File: src/rtl/execute_eflags_reg.sv
// Speculative/committed EFLAGS for the execute stage plus a registered Jcc/SETcc/CMOVcc condition resolver.
// Optional DF set/clear side inputs are compiled in with EFLAGS_DF_EN.
`ifndef REG_W
`define REG_W 32
`endif
`ifndef EFLAGS_CF
`define EFLAGS_CF 0
`endif
`ifndef EFLAGS_PF
`define EFLAGS_PF 2
`endif
`ifndef EFLAGS_ZF
`define EFLAGS_ZF 6
`endif
`ifndef EFLAGS_SF
`define EFLAGS_SF 7
`endif
`ifndef EFLAGS_DF
`define EFLAGS_DF 10
`endif
`ifndef EFLAGS_OF
`define EFLAGS_OF 11
`endif

module execute_eflags_reg (
  input  logic              clk,
  input  logic              rstn,
  input  logic              stall,
  input  logic              flush,
  input  logic              wr_en,
  input  logic [`REG_W-1:0] eflags_in,
  input  logic              commit_en,
  input  logic [`REG_W-1:0] commit_eflags,
  input  logic              cond_valid,
  input  logic [3:0]        cond_code,
`ifdef EFLAGS_DF_EN
  input  logic              set_df,
  input  logic              clr_df,
`endif
  output logic [`REG_W-1:0] eflags_as_src,
  output logic [`REG_W-1:0] eflags_committed,
  output logic              taken_valid,
  output logic              taken
);

  localparam logic [`REG_W-1:0] RESET_VAL = `REG_W'h2;

  logic [`REG_W-1:0] spec_q;
  logic [`REG_W-1:0] comm_q;
  logic [`REG_W-1:0] spec_d;
  logic              cond_hit;
  logic              cond_res;

  // Bit 1 is hardwired to 1; bits 3, 5 and 15 are reserved-zero.
  function automatic logic [`REG_W-1:0] fix_rsvd(input logic [`REG_W-1:0] v);
    logic [`REG_W-1:0] r;
    r     = v;
    r[1]  = 1'b1;
    r[3]  = 1'b0;
    r[5]  = 1'b0;
    r[15] = 1'b0;
    return r;
  endfunction

  always_comb begin
    spec_d = spec_q;
    if (flush) begin
      spec_d = commit_en ? commit_eflags : comm_q;
    end else if (!stall) begin
      if (wr_en) begin
        spec_d = eflags_in;
      end
`ifdef EFLAGS_DF_EN
      else if (clr_df) begin
        spec_d[`EFLAGS_DF] = 1'b0;
      end else if (set_df) begin
        spec_d[`EFLAGS_DF] = 1'b1;
      end
`endif
    end
  end

  always_ff @(posedge clk or negedge rstn) begin
    if (!rstn) begin
      spec_q <= RESET_VAL;
      comm_q <= RESET_VAL;
    end else begin
      spec_q <= fix_rsvd(spec_d);
      if (commit_en) begin
        comm_q <= fix_rsvd(commit_eflags);
      end
    end
  end

  // Pairs of condition codes share a predicate; the low bit inverts it.
  always_comb begin
    cond_hit = 1'b0;
    case (cond_code[3:1])
      3'd0: cond_hit = spec_q[`EFLAGS_OF];
      3'd1: cond_hit = spec_q[`EFLAGS_CF];
      3'd2: cond_hit = spec_q[`EFLAGS_ZF];
      3'd3: cond_hit = spec_q[`EFLAGS_CF] | spec_q[`EFLAGS_ZF];
      3'd4: cond_hit = spec_q[`EFLAGS_SF];
      3'd5: cond_hit = spec_q[`EFLAGS_PF];
      3'd6: cond_hit = spec_q[`EFLAGS_SF] ^ spec_q[`EFLAGS_OF];
      3'd7: cond_hit = spec_q[`EFLAGS_ZF] | (spec_q[`EFLAGS_SF] ^ spec_q[`EFLAGS_OF]);
      default: cond_hit = 1'b0;
    endcase
    cond_res = cond_valid & (cond_hit ^ cond_code[0]);
  end

  always_ff @(posedge clk or negedge rstn) begin
    if (!rstn) begin
      taken_valid <= 1'b0;
      taken       <= 1'b0;
    end else if (flush) begin
      taken_valid <= 1'b0;
    end else if (!stall) begin
      taken_valid <= cond_valid;
      taken       <= cond_res;
    end
  end

  assign eflags_as_src    = spec_q;
  assign eflags_committed = comm_q;

endmodule
File: config.mk
export PLATFORM = ihp-sg13g2
export DESIGN_NAME = execute_eflags_reg
export DESIGN_NICKNAME = d
export VERILOG_FILES = /design/src/rtl/execute_eflags_reg.sv
export SDC_FILE = /design/constraint.sdc
export NUM_CORES = 1
export LEC_CHECK = 0
export ABC_AREA = 1
export BUFFER_PORTS_ARGS = -buffer_cell sg13g2_buf_2
export CORE_ASPECT_RATIO = 1.4
export CORE_UTILIZATION = 35
export DETAILED_ROUTE_END_ITERATION = 8
export GPL_TIMING_DRIVEN = 0
export SLEW_MARGIN = 20
export SYNTH_ARGS = -nofsm -noshare
export SYNTH_HDL_FRONTEND = slang
export SYNTH_SLANG_ARGS = --single-unit
File: constraint.sdc
create_clock -name clk -period 1.1 [get_ports clk]
set_clock_uncertainty 0.15 [all_clocks]
set_input_delay 0.11 -clock clk [delete_from_list [all_inputs] [get_ports clk]]
set_output_delay 0.11 -clock clk [all_outputs]
set_load 0.01 [all_outputs]
==> results.md, run 1 <==
* Die Height at 171 µm
* Util after Layout at 58.8%
* Leak at 395 nW
* CTS tree: built
* Placer Congestion at 0.564
* Fin area at 0.00750 mm²
* Max-slew violation count at 0
* Netlist cell types at 20
* # Taps at 0
* Total Neg Setup Slack at 0 ns
* Area of the multi-input gates at 0.00141 mm²
* Register area share after synthesis at 61.4%
* Status: finished, violations left
* Metal3 WL post-DR at 5090 µm
* Rel. slew slack at 89.9%
* Root buf cell: buf_4
* Yosys warnings at 1
* Cell Chain, Critical Path: buf_16 -> dlygate4sd3_1 -> mux2_1 -> dlygate4sd3_1
* Clk buf depth at 2
* Final WS setup at 0.0298 ns
* Overall Power at 5.80 mW
* Post-Syn Instances at 228
* Largest net degree at the start of global routing at 17
* Synth top area share at 61.4%
* Top-count cell post-synth: dfrbpq_1
* PD cells at 773 mW/mm²
* Pre-CTS setup slack at -0.418 ns
* Number of CTS-inserted buffers at 17
* Metal2 WL at 8200 µm
* Antenna violations before repair at 0
* Cell Area, Synth at 0.00462 mm²
* Post-DP HPWL at 9900 µm
* Core ar. at 0.0128 mm²
* Crit-path max FO at 2
* VDD IR max at 17.3 mV
* Commonest cells in the synthesized netlist: dfrbpq_1 (58), nand2_1 (50), a22oi_1 (28), mux2_1 (28), inv_1 (17)
* Worst hold path class: input pin to register
* DR WL Metal4 at 449 µm
* Via count at 2553
* Worst Path Buf+Inv at 3
* Iteration count of the initial detailed-routing pass at 4
* Worst Path Arrival at 1.13 ns
* FILL cells at 684
* Main synth FF type: dfrbpq_1
* Critical Path Source Type: input pin
* Routed WL at 13700 µm
* CTS sink cnt at 58
* Detailed-route DRC error count at 0
* Crit share post-route at 97.3%
* Initial Util at 36.2%
* Setup CP Type: input pin to register
* IO Port Bufs at 123
* Inserted Diodes at 0
* Routed Antenna Nets at 0
* Min cycle time layout at 1.07 ns
* Required time worst endpoint at 1.16 ns
* Setup violators final at 0
* CP top delay family: buffers and inverters
* Dpl cell area at 0.00594 mm²
* Detailed Route Iter0 Violations at 141
* CP endpoint kind: register
* Synth Register Bits at 58
* Failing checks: max-fanout violations
* Area Overhead vs Synth at 62.2%
* Site Rows at 35
* Fin. Hold Viols at 0
* Worst slew pin tran at 0.253 ns
* Die area at 0.0226 mm²
* Max-fanout violation count at 1
* CTS H-tree depth at 4
* Via/cell ratio at 5.43
* Total GRT Usage at 8.57%
* Crit path largest cell delay at 0.40 ns
* Vias in the first global route at 2706
* Register Area at 0.00285 mm²
* Uppermost layer routed: Metal4
* Share of layout cells above drive strength 1 at 33.6%
* First-pass GRT wire length at 20200 µm
* Routed len/inst at 29.2 µm
* Most common cell on crit path: dlygate4sd3_1
* Cell taking the most area after synthesis: dfrbpq_1
* Synth Area per Inst at 20.3 µm²
* Latest clock arrival within the worst-skew pair at 0.33 ns
* # IOs at 141
* Nets@finish at 541
* DIE WIDTH at 132 µm
* Clock transition at the registers of the reported paths at 0.03 ns
* Fmax at 934 MHz
* Worst path slowest cell: dlygate4sd3_1
* Total gr overflow at 0
* Max Cap Viol at 0
* Synth top area cells: dfrbpq_1 (61%), mux2_1 (11%), nand2_1 (7.8%)
-- layer usage --
metal   GRT usage, %  vias up
Metal5             0        -
Metal4        0.0845        0
Metal3          11.0       70
Metal2          25.1     1196
Metal1             -     1287
-- per-stage QoR --
stage	hold WS, ns	cells
2_1_floorplan	0.0570	234
6_report	0.0346	470
4_1_cts	0.0243	470
3_5_place_dp	0.134	379
3_3_place_gp	0.134	357
5_1_grt	0.0310	470
-- cell type report --
type / instances / area share (%)
inverter: 18 / 1.38
tie: 8 / 0.774
multi-input combinational: 131 / 18.8
clock buffer: 17 / 5.22
buffer: 19 / 3.56
timing repair buffer: 213 / 31.9
sequential: 58 / 38.0
clock inverter: 6 / 0.435
-- worst paths after layout --
| kind | start | endpoint | slack [ns] | cells after the start |
|---|---|---|---|---|
| max | commit_en | eflags_committed[17] | 0.03 | 4 |
| min | wr_en | eflags_as_src[18] | 0.03 | 5 |
| max reg2reg | eflags_as_src[6] | taken | 0.09 | 10 |
| min reg2reg | eflags_as_src[25] | eflags_as_src[25] | 0.14 | 2 |
| max in group asynchronous | rstn | eflags_committed[10] | 0.15 | 5 |
| min in group asynchronous | rstn | eflags_committed[6] | 0.09 | 3 |
-- layout by cell type (no fill, tap or decap), types with 2 or more instances in the layout --
cell type,n
buf_4,2
mux2_1,28
nand2_2,3
tielo,6
buf_1,30
nor2_1,3
dlygate4sd3_1,68
tiehi,2
dfrbpq_1,55
nand2b_1,2
a22oi_1,28
nand3_1,4
dfrbpq_2,3
inv_1,23
buf_2,127
a21oi_1,2
nand2_1,47
o21ai_1,12
buf_8,21
-- registers in the layout (all words and copies together), names as in the netlist --
name / count
taken: 1
taken_valid: 1
eflags_as_src: 28
eflags_committed: 28
-- report_power, final --
group	internal (mW)	switching (mW)
Sequential	3.11	0.0888
Clock	1.11	0.631
Combinational	0.480	0.381
Total	4.70	1.10
-- cell families (layout without fill, tap and decap cells) --
family                 after synthesis  in the layout  synth area share, %
multiplexers                        28             28                 11.0
AND/OR/NAND/NOR                     61             61                 9.93
flip-flops                          58             58                 61.4
AO/OA/AOI/OAI                       42             42                 9.32
other                                2              8                0.314
buffers and inverters               37            273                 8.00
-- repair_timing --
action / 4_1_cts / 5_1_grt
setup buffers: 0 / 0
gates cloned: 0 / 0
hold endpoints to repair: 58 / 3
setup endpoints to repair: 17 / 4
pin swaps: 0 / 2
resized for setup: 2 / 7
hold buffers: 68 / 2
-- worst reg2reg max path, delay by kind of cell, from the launching register on --
kind	cells	stage delay (ns)
flip-flops	1	0.20
buffers and inverters	1	0.04
AND/OR/NAND/NOR	9	0.51
Note: power is estimated with default switching activity, not from simulation.
==> run 2, diff against run 1 <==
--- a/config.mk
+++ b/config.mk
@@ -5,7 +5,6 @@
 export SDC_FILE = /design/constraint.sdc
 export NUM_CORES = 1
 export LEC_CHECK = 0
-export ABC_AREA = 1
 export BUFFER_PORTS_ARGS = -buffer_cell sg13g2_buf_2
 export CORE_ASPECT_RATIO = 1.4
 export CORE_UTILIZATION = 35
==> results.md, run 2 <==
* Status: finished, violations left (unchanged)
* Failing checks: negative hold slack, max-fanout violations (was max-fanout violations)
* Via count at 2624 (was 2553)
* Placer Congestion at 0.523 (was 0.564)
* Main synth FF type: dfrbpq_1 (unchanged)
* Initial Util at 36.1% (was 36.2%)
* Setup CP Type: input pin to register (unchanged)
* Register Area at 0.00285 mm² (about the same)
* Synth top area cells: dfrbpq_1 (58%), mux2_1 (10%), a21oi_1 (5.8%) (was dfrbpq_1 (61%), mux2_1 (11%), nand2_1 (7.8%))
* Hold WS at -0.0461 ns (was 0.0346 ns)
* Min cycle time layout at 1.08 ns (was 1.07 ns)
* CTS H-tree depth at 4 (unchanged)
* Netlist cell types at 21 (was 20)
* Cell taking the most area after synthesis: dfrbpq_1 (unchanged)
* Total gr overflow at 0 (unchanged)
* Vias in the first global route at 2819 (was 2706)
* # Taps at 0 (unchanged)
* Site Rows at 36 (was 35)
* Max Cap Viol at 0 (unchanged)
* Setup violators final at 0 (unchanged)
* Register area share after synthesis at 58.5% (was 61.4%)
* PD cells at 741 mW/mm² (was 773 mW/mm²)
* Pint at 4.70 mW (about the same)
* DIE WIDTH at 135 µm (was 132 µm)
* Top-count cell post-synth: dfrbpq_1 (unchanged)
* Rel. slew slack at 89.6% (was 89.9%)
* Die Height at 174 µm (was 171 µm)
* Util after Layout at 58.0% (was 58.8%)
* Routed WL at 14100 µm (was 13700 µm)
* Fin. Hold Viols at 1 (was 0)
* Worst Path Arrival at 1.15 ns (was 1.13 ns)
* Latest clock arrival within the worst-skew pair at 0.33 ns (about the same)
* Worst path slowest cell: dlygate4sd3_1 (unchanged)
* Core ar. at 0.0135 mm² (was 0.0128 mm²)
* Fmax at 923 MHz (was 934 MHz)
* First-pass GRT wire length at 21000 µm (was 20200 µm)
* IO Port Bufs at 122 (was 123)
* Iteration count of the initial detailed-routing pass at 4 (unchanged)
* Share of layout cells above drive strength 1 at 32.0% (was 33.6%)
* Worst slew pin tran at 0.260 ns (was 0.253 ns)
* Detailed-route DRC error count at 0 (unchanged)
* # IOs at 141 (unchanged)
* Commonest cells in the synthesized netlist: dfrbpq_1 (58), nand2_1 (32), a21oi_1 (31), o21ai_1 (31) (was dfrbpq_1 (58), nand2_1 (50), a22oi_1 (28), mux2_1 (28), inv_1 (17))
* Sw frac at 18.7% (was 19.0%)
* Root buf cell: buf_4 (unchanged)
* Clk buf depth at 2 (unchanged)
* Critical Path Source Type: input pin (unchanged)
* CTS tree: built (unchanged)
* RSZ-0062 raised after global routing: yes
* Cell Area, Synth at 0.00486 mm² (was 0.00462 mm²)
* Crit path largest cell delay at 0.40 ns (about the same)
* Gate power share at 15.1% (was 14.9%)
* Commonest non-fill, non-tap cell in the layout: buf_2 (unchanged)
* Post-Syn Instances at 248 (was 228)
* Total GRT Usage at 8.31% (was 8.57%)
* Overall Power at 5.78 mW (was 5.80 mW)
* Worst Path Buf+Inv at 3 (unchanged)
* Largest net degree at the start of global routing at 17 (unchanged)
* CP top delay family: buffers and inverters (unchanged)
* Crit share post-route at 98.5% (was 97.3%)
* Die area at 0.0235 mm² (was 0.0226 mm²)
* Leak at 424 nW (was 395 nW)
* Clock transition at the registers of the reported paths at 0.03 ns (about the same)
* CP endpoint kind: register (unchanged)
* Routed len/inst at 28.3 µm (was 29.2 µm)
* Routed Antenna Nets at 0 (unchanged)
* Required time worst endpoint at 1.17 ns (was 1.16 ns)
* Worst hold path class: input pin to register (unchanged)
* Clock power share at 30.0% (about the same)
* VDD IR max at 9.29 mV (was 17.3 mV)
* Max-fanout violation count at 1 (unchanged)
* Crit-path max FO at 2 (unchanged)
* Sequential power share at 54.9% (was 55.1%)
* Area of the multi-input gates at 0.00168 mm² (was 0.00141 mm²)
* P_sw at 1.08 mW (was 1.10 mW)
* Inserted Diodes at 0 (unchanged)
* Post-DP HPWL at 10100 µm (was 9900 µm)
* Most common cell on crit path: dlygate4sd3_1 (unchanged)
* Via/cell ratio at 5.28 (was 5.43)
* Nets@finish at 568 (was 541)
* Cell Chain, Critical Path: dlygate4sd3_1 -> buf_2 -> mux2_1 -> dlygate4sd3_1 -> nand2_1 -> o21ai_1 (was buf_16 -> dlygate4sd3_1 -> mux2_1 -> dlygate4sd3_1)
* Commonest cells after routing, fill and taps aside: buf_2 (127), dlygate4sd3_1 (71), dfrbpq_1 (54) (was buf_2 (127), dlygate4sd3_1 (68), dfrbpq_1 (55))
* Synth Register Bits at 58 (unchanged)
* Yosys warnings at 1 (unchanged)
* FILL cells at 716 (was 684)
* Area Overhead vs Synth at 60.6% (was 62.2%)
* Detailed Route Iter0 Violations at 148 (was 141)
* Antenna violations before repair at 0 (unchanged)
* Max-slew violation count at 0 (unchanged)
* Synth Area per Inst at 19.6 µm² (was 20.3 µm²)
* CTS sink cnt at 58 (unchanged)
* Synth top area share at 58.5% (was 61.4%)
* Number of CTS-inserted buffers at 17 (unchanged)
-- run 2: changes by cell type after synthesis, sizes merged, moves of 2 or more --
cell and delta:
nand2b +2, a21oi +29, nor2 -2, and2 +27, buf +5, nand2 -18
nand3 -4, inv -15, o21ai +19, a22oi -27
-- run 2: area by class of cell --
type / instances / share of cell area (%)
multi-input combinational: 161 / 21.5
buffer: 24 / 3.91
clock inverter: 6 / 0.419
inverter: 3 / 0.209
sequential: 58 / 36.5
timing repair buffer: 220 / 31.6
tie: 8 / 0.744
clock buffer: 17 / 5.02
-- run 2: power by group through the flow --
stage	clock [mW]	sequential, mW	combinational (mW)
global route	1.85	3.19	0.953
CTS	1.76	3.17	0.865
finish	1.73	3.17	0.873
floorplan	0	3.22	0.275
global placement	0	3.18	0.668
detailed placement	0	3.19	0.701
-- run 2: layer usage --
metal,GRT usage [%],up-vias,wire length (µm)
Metal5,0,-,0
Metal4,0.0194,0,321
Metal3,11.5,56,5370
Metal2,22.9,1203,8380
Metal1,-,1365,-
-- run 2: through the flow --
step	hold WS (ns)	instances	worst slack (ns)	TNS (ns)	cell area, µm²
2_1_floorplan	0.0570	254	0.126	0	4900
3_3_place_gp	0.134	376	-0.138	-7.28	6010
3_5_place_dp	0.146	401	-0.366	-12.24	6190
4_1_cts	0.00450	494	0.0234	0	7760
5_1_grt	0.00136	497	-0.0788	-0.0788	7800
6_report	-0.0461	497	0.0166	0	7800
-- run 2: timing repair --
action                                  in CTS  in global routing
endpoints found under the setup margin       4                 17
pin swaps                                    0                  3
gates resized for setup                      2                  5
hold buffers                                70                  2
endpoints found under the hold margin       58                  2
setup buffers                                0                  2
-- run 2: worst paths after layout --
check | slack, ns | endpoint | cells past startpoint | start
max | 0.02 | eflags_as_src[4] | 6 | commit_eflags[4]
min reg2reg | 0.15 | taken_valid | 2 | taken_valid
max reg2reg | 0.03 | taken | 5 | eflags_as_src[6]
min | -0.05 | eflags_as_src[12] | 4 | flush
min in group asynchronous | 0.18 | eflags_as_src[8] | 3 | rstn
max in group asynchronous | 0.23 | eflags_as_src[12] | 4 | rstn
-- run 2: cell families after synthesis --
family	after synthesis	synth area share, %
muxes	28	10.5
xor gates and xnor gates	2	0.598
other	2	0.299
buffers and inverters	27	6.61
and+or+nand+nor	67	11.4
AOI/OAI and AO/OA	64	12.1
DFF	58	58.5
-- run 2: tightest hold or removal path, delay by kind of cell --
| kind | cells | cell delay (ns) |
|---|---|---|
| buffers and inverters | 2 | 0.21 |
| AND/OR/NAND/NOR | 1 | 0.04 |
| AO/OA/AOI/OAI | 1 | 0.04 |
==> run 3, diff against run 2 <==
==> constraint.sdc (replaced) <==
create_clock -name clk -period 1.1 [get_ports clk]
set_clock_uncertainty 0.15 [all_clocks]
set_input_delay 0.055 -clock clk [delete_from_list [all_inputs] [get_ports clk]]
set_output_delay 0.055 -clock clk [all_outputs]
set_load 0.01 [all_outputs]
==> results.md, run 3 (synthesized netlist as in run 2, its figures left out) <==
* Fmax at 925 MHz (was 923 MHz)
* Setup CP Type: register to register (was input pin to register)
* Latest clock arrival within the worst-skew pair at 0.33 ns (about the same)
* Crit share post-route at 98.3% (was 98.5%)
* Core ar. at 0.0135 mm² (unchanged)
* CTS sink cnt at 58 (unchanged)
* RSZ-0062 raised after global routing: yes (unchanged)
* Nets@finish at 569 (was 568)
* Detailed Route Iter0 Violations at 164 (was 148)
* Worst slew pin tran at 0.267 ns (was 0.260 ns)
* Status: finished, violations left (unchanged)
* Detailed-route DRC error count at 0 (unchanged)
* Number of CTS-inserted buffers at 17 (unchanged)
* Leak at 423 nW (was 424 nW)
* Commonest cells after routing, fill and taps aside: buf_2 (127), dlygate4sd3_1 (73), dfrbpq_1 (54) (was buf_2 (127), dlygate4sd3_1 (71), dfrbpq_1 (54))
* Root buf cell: buf_4 (unchanged)
* Max-slew violation count at 0 (unchanged)
* Iteration count of the initial detailed-routing pass at 4 (unchanged)
* Commonest non-fill, non-tap cell in the layout: buf_2 (unchanged)
* Via count at 2661 (was 2624)
* Antenna violations before repair at 0 (unchanged)
* Largest net degree at the start of global routing at 17 (unchanged)
* Worst hold path class: input pin to register (unchanged)
* Routed len/inst at 29.1 µm (was 28.3 µm)
* DR WL Metal4 at 205 µm (was 321 µm)
* Total Neg Setup Slack at 0 ns (unchanged)
* Dpl cell area at 0.00619 mm² (unchanged)
* # IOs at 141 (unchanged)
* Routed WL at 14500 µm (was 14100 µm)
* Sequential power share at 54.9% (about the same)
* Area Overhead vs Synth at 61.1% (was 60.6%)
* P_sw at 1.09 mW (was 1.08 mW)
* Fin. Hold Viols at 0 (was 1)
* Fin area at 0.00783 mm² (was 0.00780 mm²)
* DIE WIDTH at 135 µm (unchanged)
* Min cycle time layout at 1.08 ns (about the same)
* Via/cell ratio at 5.34 (was 5.28)
* Die Height at 174 µm (unchanged)
* Vias in the first global route at 2806 (was 2819)
* Total GRT Usage at 8.41% (was 8.31%)
* CTS H-tree depth at 4 (unchanged)
* Clk buf depth at 2 (unchanged)
* Rel. slew slack at 89.3% (was 89.6%)
* Pint at 4.70 mW (about the same)
* PD cells at 739 mW/mm² (was 741 mW/mm²)
* Routed Antenna Nets at 0 (unchanged)
* First-pass GRT wire length at 21200 µm (was 21000 µm)
* Post-DP HPWL at 10100 µm (unchanged)
* CTS tree: built (unchanged)
* Metal3 WL post-DR at 5490 µm (was 5370 µm)
* Clock transition at the registers of the reported paths at 0.03 ns (about the same)
* Critical Path Source Type: register (was input pin)
* Site Rows at 36 (unchanged)
* Required time worst endpoint at 1.16 ns (was 1.17 ns)
* Share of layout cells above drive strength 1 at 31.9% (was 32.0%)
* Metal2 WL at 8780 µm (was 8380 µm)
* Initial Util at 36.1% (unchanged)
* VDD IR max at 9.62 mV (was 9.29 mV)
* FILL cells at 715 (was 716)
* Inserted Diodes at 0 (unchanged)
* Overall Power at 5.79 mW (was 5.78 mW)
* Die area at 0.0235 mm² (unchanged)
* Worst Path Arrival at 1.14 ns (was 1.15 ns)
* Crit-path max FO at 2 (unchanged)
* Sw frac at 18.8% (was 18.7%)
* Max Cap Viol at 0 (unchanged)
* CP endpoint kind: register (unchanged)
* # Taps at 0 (unchanged)
* Clock power share at 30.0% (about the same)
* Gate power share at 15.1% (about the same)
* Total gr overflow at 0 (unchanged)
* Setup violators final at 0 (unchanged)
* Failing checks: max-fanout violations (was negative hold slack, max-fanout violations)
* Max-fanout violation count at 1 (unchanged)
* Placer Congestion at 0.523 (unchanged)
* IO Port Bufs at 122 (unchanged)
## run 3: changes by cell type in the layout (fill, tap and decap cells not counted)
cell	change
buf_1	-1
dlygate4sd3_1	+2
## run 3: area by class of cell
| cell class | count | area (µm²) | share of cell area (%) |
|---|---|---|---|
| Sequential cell | 58 | 2850 | 36.4 |
| Timing Repair Buffer | 221 | 2490 | 31.9 |
| Multi-Input combinational cell | 161 | 1680 | 21.5 |
| Clock buffer | 17 | 392 | 5.01 |
| Buffer | 24 | 305 | 3.90 |
| Tie cell | 8 | 58.1 | 0.742 |
| Clock inverter | 6 | 32.7 | 0.417 |
| Inverter | 3 | 16.3 | 0.209 |
## run 3: metal layers
metal   track usage [%]  part of all wire, %  vias to the layer above
Metal4                0                  1.4                        0
Metal1                -                    -                     1365
Metal5                0                    0                        -
Metal3             11.5                   38                       40
Metal2             23.4                   61                     1256
## run 3: final timing paths
kind	to	from	depth (start not counted)	slack, ns
setup / recovery	eflags_as_src[4]	eflags_committed[4]	4	0.02
hold / removal	eflags_committed[28]	commit_en	4	0.008
setup reg to reg	eflags_as_src[4]	eflags_committed[4]	4	0.02
hold reg to reg	taken	taken	2	0.15
max in group asynchronous	eflags_committed[12]	rstn	4	0.29
min in group asynchronous	eflags_as_src[8]	rstn	3	0.13
## run 3: critical path, stage by stage (launching register included)
cell and delay [ns]:
dfrbpq_1 0.18, mux2_1 0.13, dlygate4sd3_1 0.41, nand2_1 0.05, o21ai_1 0.04
## run 3: repair_timing
action,in CTS,in global routing
endpoints found under the hold margin,58,4
setup buffers,0,1
setup endpoints to repair,0,17
gates resized for setup,0,7
hold buffers,71,2
## run 3: through the flow
step,util [%],worst slack [ns],instances,hold WS (ns)
2_1_floorplan,-,0.126,254,0.00201
3_3_place_gp,44.6,-0.0827,376,0.0947
3_5_place_dp,46.0,-0.311,401,0.108
4_1_cts,57.8,0.0303,495,0.0491
5_1_grt,58.2,-0.0839,498,-0.000721
6_report,58.2,0.0186,498,0.00762
## run 3: power groups by stage
stage          combinational [mW]  sequential, mW  clock (mW)
4_1_cts                     0.861            3.17        1.76
2_1_floorplan               0.275            3.22           0
3_5_place_dp                0.701            3.19           0
3_3_place_gp                0.668            3.18           0
5_1_grt                     0.951            3.19        1.85
6_report                    0.876            3.17        1.74
